--- config.mk ---
export PLATFORM = asap7
export DESIGN_NAME = piso_serializer
export DESIGN_NICKNAME = d
export VERILOG_FILES = /design/src/rtl/serdes_pkg.sv /design/src/rtl/piso_serializer.sv
export SDC_FILE = /design/constraint.sdc
export NUM_CORES = 1
export LEC_CHECK = 0
export BUFFER_PORTS_ARGS = -buffer_cell BUFx3_ASAP7_75t_R
export CAP_MARGIN = 25
export CORE_MARGIN = 3
export CORE_UTILIZATION = 49
export CORNER = BC
export DETAILED_ROUTE_END_ITERATION = 16
export PLACE_DENSITY = 0.76
export SYNTH_ARGS = -nofsm -noshare
export SYNTH_HDL_FRONTEND = slang
export SYNTH_SLANG_ARGS = --single-unit
--- constraint.sdc ---
# times in ps, capacitances in fF
create_clock -name CLK -period 160 [get_ports CLK]
set_clock_uncertainty 5 [all_clocks]
set_input_delay 32 -clock CLK [delete_from_list [all_inputs] [get_ports CLK]]
set_output_delay 32 -clock CLK [all_outputs]
set_load 1 [all_outputs]
--- src/rtl/serdes_pkg.sv ---
// Constants shared by the serial transmitter and the matching bidirectional receiver.
package serdes_pkg;

   localparam logic DIR_RIGHT = 1'b1;   // LSB first
   localparam logic DIR_LEFT  = 1'b0;   // MSB first

   typedef enum logic {
      ST_IDLE  = 1'b0,
      ST_SHIFT = 1'b1
   } state_t;

endpackage

--- src/rtl/piso_serializer.sv ---
// Parallel-in, serial-out transmitter: loads an N-bit word over a valid/ready
// handshake and emits it one bit per shift_en strobe, LSB or MSB first.
module piso_serializer
   import serdes_pkg::*;
#(
   parameter int N = 4
) (
   input  logic         CLK,
   input  logic         RST_N,
   input  logic         load_valid,
   output logic         load_ready,
   input  logic [N-1:0] load_data,
   input  logic         dir,
   input  logic         shift_en,
   output logic         serial_out,
   output logic         serial_valid,
   output logic         frame_done,
   output state_t       state_dbg
);

   localparam int CW = $clog2(N + 1);

   // Handshake: a word transfers on any cycle where load_valid and load_ready
   // are both high; load_ready never depends on load_valid, and the producer
   // must hold load_data/dir stable until that cycle.
   state_t         state;
   logic [CW-1:0]  cnt;
   logic [N-1:0]   shreg;
   logic           dir_q;
   logic           last_bit;
   logic           accept;

   assign last_bit     = (state == ST_SHIFT) && (cnt == CW'(1)) && shift_en;
   assign load_ready   = RST_N && ((state == ST_IDLE) || last_bit);
   assign accept       = load_valid && load_ready;
   assign serial_valid = RST_N && (state == ST_SHIFT);
   assign serial_out   = serial_valid && ((dir_q == DIR_RIGHT) ? shreg[0] : shreg[N-1]);
   assign state_dbg    = state;

   always_ff @(posedge CLK) begin
      if (!RST_N) begin
         state      <= ST_IDLE;
         cnt        <= '0;
         dir_q      <= DIR_LEFT;
         frame_done <= 1'b0;
      end else begin
         frame_done <= last_bit;
         if (accept) begin
            // Also covers the back-to-back reload on the old frame's last bit.
            state <= ST_SHIFT;
            cnt   <= CW'(N);
            dir_q <= dir;
         end else if ((state == ST_SHIFT) && shift_en) begin
            cnt <= cnt - CW'(1);
            if (cnt == CW'(1))
               state <= ST_IDLE;
         end
      end
   end

   always_ff @(posedge CLK) begin
      if (!RST_N) begin
         shreg <= '0;
      end else if (accept) begin
         shreg <= load_data;
      end else if ((state == ST_SHIFT) && shift_en) begin
         if (dir_q == DIR_RIGHT)
            shreg <= {1'b0, shreg[N-1:1]};
         else
            shreg <= {shreg[N-2:0], 1'b0};
      end
   end

endmodule

======== Word-level counts from Yosys, hierarchy flattened ========
Index checks and enable logic that the tools add are counted.
word-level totals
  flip-flop bits (word level) ............. 10
  bits in latches ......................... 0
  memory bits (writable) .................. 0
  bits in read-only memories .............. 0
  input bits .............................. 9
  output and inout bits ................... 5
  word-level logic and storage cells ...... 31
  memories kept ........................... 0
operators by class
  add/sub/neg operators ................... 1
  $mul .................................... 0
  div/mod/pow operators ................... 0
  magnitude comparators ................... 0
  eq/ne operators ......................... 1
  shift-type cells ........................ 0
  muxes and demuxes ....................... 9
  bitwise logic cells ..................... 2
  reduce and logical (&&, ||, !) cells .... 12
operator list
  operator                                          number
  2-to-1 mux 4 bit                                  3
  logical AND 1 bit                                 7
  2-to-1 mux 3 bit                                  2
  2-to-1 mux 1 bit                                  4
  nonzero test 2 bit                                2
  == test 3 x 1 -> 1 bit, second input constant     1
  subtractor 3 x 1 -> 3 bit, second input constant  1
  inverter 1 bit                                    2
  AND reduction 2 bit                               1
  OR reduction 2 bit                                1
  logical OR 1 bit                                  1

======== Logic depth before layout (Yosys ltp) ========
Gate-level depths: netlist of the first run.
  word-level depth ........................ 8
  gate-level depth with buffers ........... 5
  gate-level depth less buffers ........... 4

======== Worst setup path after synthesis of the first run ========
No wires, ideal clock.
  kind .................................... flip-flop to flip-flop
  from .................................... register cnt[1]
  to ...................................... register shreg[0]
  library setup time ...................... 15.3 ps
  arrival ................................. 133.0 ps
  data required time ...................... 139.7 ps
  slack ................................... 6.7 ps
  cell stages (with the launch flop) ...... 5
  path buffers ............................ 0
  period minus slack after synthesis ...... 153.3 ps
  cell sequence ........................... DFFHQNx1 -> AND2x4 -> AO31x2 -> AND3x2 -> AO221x2
on the way
  longest elaborated chain between the ends .. 7
  elaborated cells on any way between the ends .. 8
  those cells by class .................... 1 x eq/ne; 1 x mux; 6 x reduce/logical
RTL lines
  element                                                        RTL line               source
  from (decl)                                                    piso_serializer.sv:27  logic [CW-1:0] cnt;
  from (signal assigned)                                         piso_serializer.sv:51  cnt <= CW'(N);
  from (signal assigned)                                         piso_serializer.sv:54  cnt <= cnt - CW'(1);
  == test 3 x 1 -> 1 bit *                                       piso_serializer.sv:33  assign last_bit = (state == ST_SHIFT) && (cnt == CW'(1)) && shift_en;
  logical AND 1 bit * (2 in series)                              piso_serializer.sv:33
  logical OR 1 bit *                                             piso_serializer.sv:34  assign load_ready = RST_N && ((state == ST_IDLE) || last_bit);
  logical AND 1 bit *                                            piso_serializer.sv:34
  logical AND 1 bit *                                            piso_serializer.sv:35  assign accept = load_valid && load_ready;
  2-to-1 mux 4 bit / nonzero test 2 bit (equally long branches)  -
  to (signal assigned)                                           piso_serializer.sv:65  shreg <= load_data;
  to (signal assigned)                                           piso_serializer.sv:68  shreg <= {1'b0, shreg[N-1:1]};
  to (signal assigned)                                           piso_serializer.sv:70  shreg <= {shreg[N-2:0], 1'b0};
  to (decl)                                                      piso_serializer.sv:28  logic [N-1:0] shreg;
Every way passes the cells marked *; elsewhere a longest branch is shown, timed or not.
A chain may end at the register's enable or synchronous reset.

======== Worst setup path after layout of the first run ========
  from .................................... register state, in the netlist state_dbg
  to ...................................... output port serial_out
on the way
  longest elaborated chain between the ends .. 2
RTL lines
  element                 RTL line               source
  from (decl)             piso_serializer.sv:26  state_t state;
  from (signal assigned)  piso_serializer.sv:42  state <= ST_IDLE;
  from (signal assigned)  piso_serializer.sv:50  state <= ST_SHIFT;
  from (signal assigned)  piso_serializer.sv:56  state <= ST_IDLE;
  logical AND 1 bit       piso_serializer.sv:36  assign serial_valid = RST_N && (state == ST_SHIFT);
  logical AND 1 bit       piso_serializer.sv:37  assign serial_out = serial_valid && ((dir_q == DIR_RIGHT) ? shreg[0] : shreg[N-1]);
  to (decl)               piso_serializer.sv:15  output logic serial_out,
No other way between the ends.

==> results by group, run 1 <==
Timing
  • RSZ-0062 raised after global routing: true
  • Max-slew headroom: 0.8540
  • Final WS setup: -15.67 ps
  • Endpoints failing setup: 2
  • Final Hold Fails: 0
  • Tmin final: between 150 and 200 ps
  • Fmax: approximately 5.7 GHz
  • Fin crit share: 1.098
  • Worst Max-Slew Pin Slew: around 47 ps
  • Max Slew Vio Count: 0
  • Final setup TNS: -30.11 ps

Power and ir drop
  • Lkg Pwr: 7.118 nW
  • Power Density: around 21000 mW/mm^2
  • Maximum VDD drop: ~0.0045 V

CTS
  • H-tree depth: 1
  • CTS hold repair buffers: 0
  • CTS sink count: 10
  • CTS tree: done
  • Clock transition at path regs: 14 ps
  • CTS buffer count: 3
  • Clock buffer depth: 2
  • Worst-Skew Late Latency: 29 ps
  • Root buffer cell: BUFx2

Setup path
  • Worst setup EP type: output port
  • WP data arrival: around 140 ps
  • Setup crit start kind: register
  • Crit Path Max Fanout: 3
  • Cells along the critical path: INVx2 > AND2x2 > OA211x2 > BUFx3
  • Slowest stage delay, CP: 45 ps
  • Worst EP required: 123 ps
  • Crit-path slowest cell: DFFHQNx1
  • WS Path Type: register to output port

Finish
  • Finished Core Util: 0.7486
  • Synth-to-Final Area Change: 39.36%
  • N_diodes: 0
  • Share of post-route cells with drive strength above 1: 0.5765
  • Post-route insts no fill: 113
  • Nets: 96

Synth
  • Synth Flop Type: DFFHQNx1
  • Post-synth top area cell: DFFHQNx1
  • Post-synthesis sequential area ratio: 0.3546
  • Syn Inst Count: 60
  • Most common library cells after synthesis: 10 x DFFHQNx1, 6 x INVx1, 4 x NAND2x1, 4 x OA211x2
  • Syn Nets: 69
  • Syn Area/Cell: 0.1371 um^2
  • Library cells used by synthesis: 24
  • Yosys reg bits: 10
  • Area contributors post-synth: DFFHQNx1 35%, OA211x2 5.7%, AOI211x1 4.3%
  • Cell Area, Synth: 8.223 um^2
  • Yosys warns: 1
  • Top-count cell post-synth: DFFHQNx1
  • Post-synth ARST share: 0
  • Top-area cell type share of the netlist area: 0.3546

Drt
  • WL/cell: 1.593 um
  • Drt via density: 5.681
  • ANT nets after route: 0
  • Iter 0 DRT Violations: 15
  • Vias: 642
  • Routed wire length: approximately 180 um
  • DR DRC count: 0
  • DRT Pass-1 Iters: 4

Global routing
  • Routing usage on M3: 0.03816
  • Vias in the first global route: 612
  • Grt total ovfl: 0
  • Global-route wire length before repair: 294 um
  • M2 usage: 0.04700
  • Largest net degree at the start of global routing: 10
  • Gr usage total: 0.02368
  • Grt peak-use layer: M2
  • GR Util M4: 0.01601

Floorplan
  • Initial Utilization: 0.5371
  • IO Pins: 14
  • Die width: 10.10 um
  • Core area: roughly 15 um^2
  • Die ar.: 101.9 um^2
  • Die height: approximately 10 um
  • Placement Rows: 14

Placed design
  • Place WS: ~8.6 ps
  • IO buf count: 13
  • Placed instance count: approximately 100
  • RD Place Congestion: 0.4777
  • HPWL after DPL: 141.9 um

Status
  • Failing checks: setup timing
  • Status: complete, but fails checks

Run
  • Number of max-cap violations: 0

Min path
  • Min-Delay Path Class: input port to register
-- registers in the layout, summed over array words and instances (netlist names) --
register and count:
dir_q 1, frame_done 1, cnt 3, shreg 4, state_dbg 1
-- placed cells by master (no fill, tap or decap) --
cell	instances
OA21x2	2
BUFx3	23
NAND3x1	2
BUFx6f	1
AO221x2	2
AND3x4	1
AND2x2	3
AO31x2	1
AND5x1	1
INVx2	2
AND3x1	2
DFFHQNx1	10
NOR2x1	2
AND4x1	1
INVx1	6
AND2x4	1
AND4x2	2
AOI211x1	2
AO221x1	2
OA211x2	4
XNOR2x2	2
AO21x1	2
AOI21x1	3
BUFx2	3
NAND2x2	1
BUFx4f	1
NAND2x1	3
-- power by group --
part | total (mW) | internal (mW) | switching [mW]
Clock | 0.0566 | 0.0253 | 0.0313
Sequential | 0.111 | 0.104 | 0.00688
Combinational | 0.0760 | 0.0454 | 0.0306
Total | 0.243 | 0.174 | 0.0688
-- worst paths after layout --
path | startpoint | endpoint | slack, ps | cells after the start
worst max-delay path | state_dbg$_SDFFE_PN0P_ | serial_out | -16 | 4
worst min-delay path | dir | dir_q$_SDFFE_PN0P_ | 10 | 2
worst max register to register | state_dbg$_SDFFE_PN0P_ | shreg[0]$_SDFFE_PN0P_ | 4 | 5
worst min register to register | cnt[0]$_SDFFE_PP0P_ | frame_done$_SDFF_PN0_ | 46 | 2
-- metrics by stage --
step / hold WS, ps / total power, mW / area (um^2)
floorplan: 30.58 / 0.1590 / 8.223
detailed placement: 41.95 / 0.1775 / 10.47
global placement: 42.10 / 0.1777 / 10.47
global route: 9.774 / 0.2487 / 11.46
finish: 10.02 / 0.2432 / 11.46
CTS: 9.849 / 0.2401 / 11.31
-- cells by family (layout without fill, tap and decap cells) --
| logic type | count (synthesis) | count (layout) | share of synthesized area |
|---|---|---|---|
| and+or+nand+nor | 19 | 19 | 0.2411 |
| buffers and inverters | 11 | 36 | 0.07447 |
| DFF | 10 | 10 | 0.3546 |
| AOI/OAI and AO/OA | 18 | 18 | 0.2908 |
| xor gates and xnor gates | 2 | 2 | 0.03901 |
-- worst max-delay path, delay by kind of cell (launching register included) --
kind                   cells  cell delay [ps]
buffers and inverters      2               21
AO/OA/AOI/OAI              1               26
AND/OR/NAND/NOR            1               16
flip-flops                 1               45
-- what timing repair did --
action,4_1_cts,5_1_grt
setup endpoints to repair,2,7
resized for setup,1,4
setup buffers,6,1
pin swaps,2,1
-- layer usage --
| metal | vias to the layer above | routed length (um) |
|---|---|---|
| M7 | - | 0 |
| M5 | 0 | 9 |
| M6 | 0 | 0 |
| M4 | 8 | 30 |
| M1 | 266 | - |
| M2 | 320 | 66 |
| M3 | 48 | 73 |
-- area by class of cell --
cell class	instances	area [um^2]
inverter	8	0.3791
clock buffer	3	0.2187
tap	28	0.8165
sequential	10	2.916
fill	77	3.849
timing repair buffer	25	2.274
multi-input combinational	39	4.855
No activity file was read; power rests on OpenSTA's default activity.
==> run 2: changes to the inputs <==
--- a/config.mk
+++ b/config.mk
@@ -5,13 +5,13 @@
 export SDC_FILE = /design/constraint.sdc
 export NUM_CORES = 1
 export LEC_CHECK = 0
-export BUFFER_PORTS_ARGS = -buffer_cell BUFx3_ASAP7_75t_R
 export CAP_MARGIN = 25
-export CORE_MARGIN = 3
+export CORE_MARGIN = 1
 export CORE_UTILIZATION = 49
 export CORNER = BC
 export DETAILED_ROUTE_END_ITERATION = 16
-export PLACE_DENSITY = 0.76
+export DONT_BUFFER_PORTS = 1
+export PLACE_DENSITY = 0.68
 export SYNTH_ARGS = -nofsm -noshare
 export SYNTH_HDL_FRONTEND = slang
 export SYNTH_SLANG_ARGS = --single-unit
==> run 2 against run 1 <==
The run still ends with setup timing unresolved. Wire length down 16%. Sequential cell count unchanged. Non-clock buffer count down 12. Cell area down 10%. Largest cell class unchanged. Core utilization down 7.5 points. Register-to-register slack worse by 4 ps. Critical endpoint is now load_ready. Global-route usage up 3.6 points. Maximum frequency up 9.2%. Combinational power down 22%. Worst setup slack better by 15 ps. Via count down 5.9%.
==> results by group, run 2 (synthesis results as in run 1) <==
Timing
  • Final WS setup: -0.8071 ps (was -15.67 ps)
  • RSZ-0062 raised after global routing: true (unchanged)
  • Endpoints failing setup: 1 (was 2)
  • Tmin final: 160.8 ps (was 175.7 ps)
  • Fin crit share: 1.005 (was 1.098)
  • Fmax: 6.219 GHz (was 5.693 GHz)
  • Max Slew Vio Count: 0 (unchanged)
  • Max-slew headroom: 0.9039 (was 0.8540)
  • Worst Max-Slew Pin Slew: 30.75 ps (was 46.73 ps)
  • Final Hold Fails: 0 (unchanged)

Setup path
  • Worst EP required: 123 ps (about the same)
  • WP data arrival: 124 ps (was 139 ps)
  • Cells along the critical path: BUFx3 > AO31x2 > AND2x2 (was INVx2 > AND2x2 > OA211x2 > BUFx3)
  • Crit Path Max Fanout: 2 (was 3)
  • CP Buf/Inv Count: 1 (was 2)
  • R2R depth: 5 (unchanged)
  • R2R Setup Slk: 0.1 ps (was 4 ps)
  • Slowest stage delay, CP: 43 ps (was 45 ps)
  • Crit-path slowest cell: DFFHQNx1 (unchanged)
  • Worst setup EP type: output port (unchanged)
  • Reg-to-Reg End: shreg[3]$_SDFFE_PN0P_ (was shreg[0]$_SDFFE_PN0P_)
  • Largest delay share family, worst path: flip-flops (unchanged)
  • Worst r2r src: state_dbg$_SDFFE_PN0P_ (unchanged)
  • Setup crit start kind: register (unchanged)
  • WS Path Type: register to output port (unchanged)

Drt
  • Routed wire length: 151 um (was 180 um)
  • DRT Pass-1 Iters: 3 (was 4)
  • DR DRC count: 0 (unchanged)
  • Vias: 604 (was 642)
  • Iter 0 DRT Violations: 7 (was 15)
  • WL/cell: 1.480 um (was 1.593 um)
  • ANT nets after route: 0 (unchanged)
  • Drt via density: 5.922 (was 5.681)

Min path
  • Min-Delay Path Class: input port to register (unchanged)
  • Hold path start: RST_N (was dir)
  • Hold depth: 2 (unchanged)
  • Hold endpoint: state_dbg$_SDFFE_PN0P_ (was dir_q$_SDFFE_PN0P_)

Finish
  • Commonest non-fill, non-tap cell in the layout: BUFx3 (unchanged)
  • Nets: 84 (was 96)
  • Synth-to-Final Area Change: 25.36% (was 39.36%)
  • Largest regs: shreg x4, cnt x3 (unchanged)
  • Most frequent cells in the layout: 10 x BUFx3, 9 x DFFHQNx1, 6 x INVx1, 6 x BUFx2 (was 23 x BUFx3, 10 x DFFHQNx1, 6 x INVx1)
  • Post-route insts no fill: 102 (was 113)
  • N_diodes: 0 (unchanged)
  • Most flop-heavy register: shreg (unchanged)
  • Share of post-route cells with drive strength above 1: 0.5135 (was 0.5765)
  • Max reg flops: 4 (unchanged)

Status
  • Failing checks: setup timing (unchanged)
  • Status: complete, but fails checks (unchanged)

Floorplan
  • IO Pins: 14 (unchanged)
  • Die height: 6.096 um (was 10.10 um)
  • Die width: 6.096 um (was 10.10 um)
  • Core area: 15.31 um^2 (unchanged)
  • Placement Rows: 14 (unchanged)
  • Die ar.: 37.16 um^2 (was 101.9 um^2)
  • Initial Utilization: 0.5371 (unchanged)

Power and ir drop
  • Pwr Total: 0.2441 mW (was 0.2432 mW)
  • Power Density: 23680 mW/mm^2 (was 21220 mW/mm^2)
  • Maximum VDD drop: 0.005307 V (was 0.004456 V)
  • Lkg Pwr: 6.137 nW (was 7.118 nW)

CTS
  • Clock transition at path regs: 15 ps (was 14 ps)
  • CTS buffer count: 3 (unchanged)
  • Clock buffer depth: 2 (unchanged)
  • H-tree depth: 1 (unchanged)
  • Root buffer cell: BUFx2 (unchanged)
  • Worst-Skew Late Latency: 30 ps (was 29 ps)
  • CTS sink count: 10 (unchanged)
  • CTS tree: done (unchanged)

Global routing
  • Vias in the first global route: 569 (was 612)
  • Grt total ovfl: 0 (unchanged)
  • Largest net degree at the start of global routing: 12 (was 10)
  • Global-route wire length before repair: 248 um (was 294 um)
  • Gr usage total: 0.05920 (was 0.02368)

Run
  • Number of max-cap violations: 0 (unchanged)

Placed design
  • IO buf count: 0 (was 13)
  • RD Place Congestion: 0.5302 (was 0.4777)
  • Placed instance count: 89 (was 104)
  • HPWL after DPL: 107.4 um (was 141.9 um)
[run 2: worst reg2reg max path, stage by stage (launching register included)]
cell and delay, ps:
DFFHQNx1 43, BUFx3 17, AO31x2 19, BUFx3 19
AND3x2 26, AO221x2 24
[run 2: timing repair]
action | in CTS | in global routing
hold buffers | 3 | 0
setup buffers | 6 | 1
hold endpoints to repair | 5 | 0
endpoints found under the setup margin | 2 | 4
pin swaps | 3 | 1
gates resized for setup | 1 | 1
[run 2: final cells by class]
type,count,area (um^2)
multi-input combinational,39,4.753
timing repair buffer,13,1.094
tap,28,0.8165
sequential,10,2.931
inverter,8,0.3791
clock buffer,4,0.3353
fill,76,5.001
[run 2: worst max-delay path by stage]
stage / from / end / slack [ps] / depth (start not counted)
final: state_dbg$_SDFFE_PN0P_ / load_ready / -0.8 / 3
after detailed placement: cnt[2]$_SDFFE_PN0P_ / shreg[0]$_SDFFE_PN0P_ / 7 / 4
after CTS: state_dbg$_SDFFE_PN0P_ / load_ready / 0.2 / 3
after floorplan: cnt[1]$_SDFFE_PP0P_ / shreg[0]$_SDFFE_PN0P_ / 7 / 4
after global routing: state_dbg$_SDFFE_PN0P_ / load_ready / -4 / 3
after global placement: cnt[2]$_SDFFE_PN0P_ / shreg[0]$_SDFFE_PN0P_ / 8 / 4
[run 2: through the flow]
stage | area (um^2) | util | setup TNS, ps | setup WS (ps) | hold WS, ps
6_report | 10.31 | 0.6733 | -0.8071 | -0.8071 | 1.589
5_1_grt | 10.31 | 0.6733 | -10.16 | -4.196 | 0.1135
4_1_cts | 10.25 | 0.6695 | 0 | 0.1529 | 1.033
3_5_place_dp | 9.156 | 0.5981 | 0 | 6.813 | 28.24
3_3_place_gp | 9.156 | 0.5981 | 0 | 8.429 | 28.40
2_1_floorplan | 8.223 | - | 0 | 6.749 | 30.58
[run 2: layer usage]
metal | track usage | wire length [um] | up-vias
M7 | 0 | 0 | -
M6 | 0 | 0 | 0
M5 | 0.04490 | 10 | 0
M4 | 0.03542 | 20 | 10
M3 | 0.09701 | 66 | 40
M2 | 0.1195 | 53 | 311
M1 | - | - | 243
[run 2: report_power, final]
part | switching [mW] | leakage [nW] | internal, mW
combinational | 0.0245 | 4.26 | 0.0351
sequential | 0.00602 | 1.66 | 0.104
clock | 0.0347 | 0.217 | 0.0401
total | 0.0651 | 6.14 | 0.179
==> run 3: changes to the inputs <==
--- a/config.mk
+++ b/config.mk
@@ -6,12 +6,15 @@
 export NUM_CORES = 1
 export LEC_CHECK = 0
 export CAP_MARGIN = 25
+export CELL_PAD_IN_SITES_DETAIL_PLACEMENT = 1
+export CELL_PAD_IN_SITES_GLOBAL_PLACEMENT = 1
 export CORE_MARGIN = 1
-export CORE_UTILIZATION = 49
+export CORE_UTILIZATION = 46
 export CORNER = BC
 export DETAILED_ROUTE_END_ITERATION = 16
 export DONT_BUFFER_PORTS = 1
-export PLACE_DENSITY = 0.68
+export GPL_ROUTABILITY_DRIVEN = 0
+export PLACE_DENSITY = 0.79
 export SYNTH_ARGS = -nofsm -noshare
 export SYNTH_HDL_FRONTEND = slang
 export SYNTH_SLANG_ARGS = --single-unit
==> run 3 against run 2 <==
The flow still finishes with violations (setup timing). Combinational power grew 3.9%. Global-route usage is essentially flat. Maximum frequency shrank 2.9%. Worst hold slack lost 1.1 ps. Largest power group unchanged.
==> results by group, run 3 (synthesis results as in run 1) <==
Placed design
  • HPWL after DPL: 111.9 um (was 107.4 um)
  • IO buf count: 0 (unchanged)
  • Place WS: 4.964 ps (was 6.813 ps)
  • Post-DP Area: 9.215 um^2 (was 9.156 um^2)

Timing
  • Fin crit share: 1.035 (was 1.005)
  • Max-slew headroom: 0.8367 (was 0.9039)
  • Tmin final: 165.6 ps (was 160.8 ps)
  • Endpoints failing setup: 2 (was 1)
  • RSZ-0062 raised after global routing: true (unchanged)
  • Worst Max-Slew Pin Slew: 52.26 ps (was 30.75 ps)
  • Final Hold Fails: 0 (unchanged)
  • Max Slew Vio Count: 0 (unchanged)
  • Fmax: 6.039 GHz (was 6.219 GHz)
  • Final WS setup: -5.592 ps (was -0.8071 ps)
  • Final setup TNS: -6.843 ps (was -0.8071 ps)

Min path
  • Min-Delay Path Class: input port to register (unchanged)
  • Hold depth: 1 (was 2)

CTS
  • CTS sink count: 10 (unchanged)
  • CTS buffer count: 3 (unchanged)
  • CTS tree: done (unchanged)
  • Clock transition at path regs: 14 ps (was 15 ps)
  • H-tree depth: 1 (unchanged)
  • Worst-Skew Late Latency: 29 ps (was 30 ps)
  • Clock buffer depth: 2 (unchanged)
  • Root buffer cell: BUFx2 (unchanged)

Drt
  • WL/cell: 1.612 um (was 1.480 um)
  • Routed wire length: 166 um (was 151 um)
  • DR DRC count: 0 (unchanged)
  • Iter 0 DRT Violations: 26 (was 7)
  • Vias: 594 (was 604)
  • DRT Pass-1 Iters: 3 (unchanged)
  • ANT nets after route: 0 (unchanged)
  • Drt via density: 5.767 (was 5.922)

Finish
  • Synth-to-Final Area Change: 26.42% (was 25.36%)
  • Share of post-route cells with drive strength above 1: 0.4932 (was 0.5135)
  • Most flop-heavy register: shreg (unchanged)
  • Largest regs: shreg x4, cnt x3 (unchanged)
  • Nets: 84 (unchanged)
  • Most frequent cells in the layout: 10 x DFFHQNx1, 9 x BUFx3, 6 x INVx1, 6 x BUFx2 (was 10 x BUFx3, 9 x DFFHQNx1, 6 x INVx1, 6 x BUFx2)
  • Commonest non-fill, non-tap cell in the layout: DFFHQNx1 (was BUFx3)
  • Finished Core Util: 0.6173 (was 0.6733)
  • Fillcell total: 129 (was 76)
  • Max reg flops: 4 (unchanged)
  • N_diodes: 0 (unchanged)
  • Fin area: 10.40 um^2 (was 10.31 um^2)

Setup path
  • Worst r2r src: state_dbg$_SDFFE_PN0P_ (unchanged)
  • Worst setup EP type: output port (unchanged)
  • WP data arrival: 129 ps (was 124 ps)
  • R2R Setup Slk: 6 ps (was 0.1 ps)
  • Setup crit start kind: register (unchanged)
  • Cells along the critical path: INVx2 > AND2x4 > OA211x2 (was BUFx3 > AO31x2 > AND2x2)
  • Worst EP required: 123 ps (about the same)
  • Reg-to-Reg End: shreg[0]$_SDFFE_PN0P_ (was shreg[3]$_SDFFE_PN0P_)
  • Crit path to: serial_out (was load_ready)
  • WS Path Type: register to output port (unchanged)
  • Crit Path Max Fanout: 6 (was 2)
  • CP Buf/Inv Count: 1 (unchanged)
  • CP startpoint: state_dbg$_SDFFE_PN0P_ (unchanged)
  • R2R depth: 5 (unchanged)
  • Slowest stage delay, CP: 43 ps (about the same)
  • CP Depth: 3 (unchanged)
  • Largest delay share family, worst path: flip-flops (unchanged)
  • Crit-path slowest cell: DFFHQNx1 (unchanged)

Global routing
  • Global-route wire length before repair: 261 um (was 248 um)
  • Grt total ovfl: 0 (unchanged)
  • Vias in the first global route: 602 (was 569)
  • Gr usage total: 0.05880 (was 0.05920)
  • Largest net degree at the start of global routing: 13 (was 12)

Floorplan
  • Die height: 6.228 um (was 6.096 um)
  • Die ar.: 38.79 um^2 (was 37.16 um^2)
  • Placement Rows: 15 (was 14)
  • IO Pins: 14 (unchanged)
  • Initial Utilization: 0.4883 (was 0.5371)
  • Die width: 6.228 um (was 6.096 um)
  • Core area: 16.84 um^2 (was 15.31 um^2)

Status
  • Failing checks: setup timing (unchanged)
  • Status: complete, but fails checks (unchanged)

Power and ir drop
  • Lkg Pwr: 6.234 nW (was 6.137 nW)
  • Power Density: 22060 mW/mm^2 (was 23680 mW/mm^2)
  • Maximum VDD drop: 0.005141 V (was 0.005307 V)

Run
  • Number of max-cap violations: 0 (unchanged)
run 3: cell type report:
type | instances | area, um^2 | area share
Tap cell | 30 | 0.8748 | 0.08415
Sequential cell | 10 | 2.916 | 0.2805
Multi-Input combinational cell | 39 | 4.855 | 0.4670
Timing Repair Buffer | 13 | 1.152 | 0.1108
Inverter | 8 | 0.3791 | 0.03647
Clock buffer | 3 | 0.2187 | 0.02104
run 3: metal layers:
layer	global-route usage	vias up	wire length, um
M1	-	242	-
M2	0.1254	324	69
M3	0.1027	19	71
M4	0.02665	9	11
M5	0.03682	0	13
M6	0	0	0
M7	0	-	0
run 3: per-stage QoR:
stage	power, mW	cells	hold WS, ps
4_1_cts	0.2253	102	0.01021
3_3_place_gp	0.1621	91	27.83
6_report	0.2293	103	0.4584
2_1_floorplan	0.1590	60	30.58
3_5_place_dp	0.1623	91	27.88
5_1_grt	0.2350	103	-0.09805
run 3: report_power, final:
| part | switching, mW | leakage [nW] | internal (mW) |
|---|---|---|---|
| sequential | 0.00693 | 1.62 | 0.104 |
| clock | 0.0315 | 0.130 | 0.0253 |
| combinational | 0.0244 | 4.49 | 0.0375 |
run 3: what timing repair did:
action,in CTS,in global routing
hold buffers,3,0
setup buffers,5,1
hold endpoints to repair,4,0
gates resized for setup,1,3
setup endpoints to repair,2,4
pin swaps,2,3
run 3: worst min-delay path by stage:
stage                from                   to  slack (ps)
floorplan             dir   dir_q$_SDFFE_PN0P_          31
global placement    RST_N  cnt[1]$_SDFFE_PP0P_          28
detailed placement  RST_N  cnt[1]$_SDFFE_PP0P_          28
CTS                 RST_N  cnt[2]$_SDFFE_PN0P_        0.01
global route        RST_N  cnt[2]$_SDFFE_PN0P_        -0.1
finish              RST_N  cnt[2]$_SDFFE_PN0P_         0.5
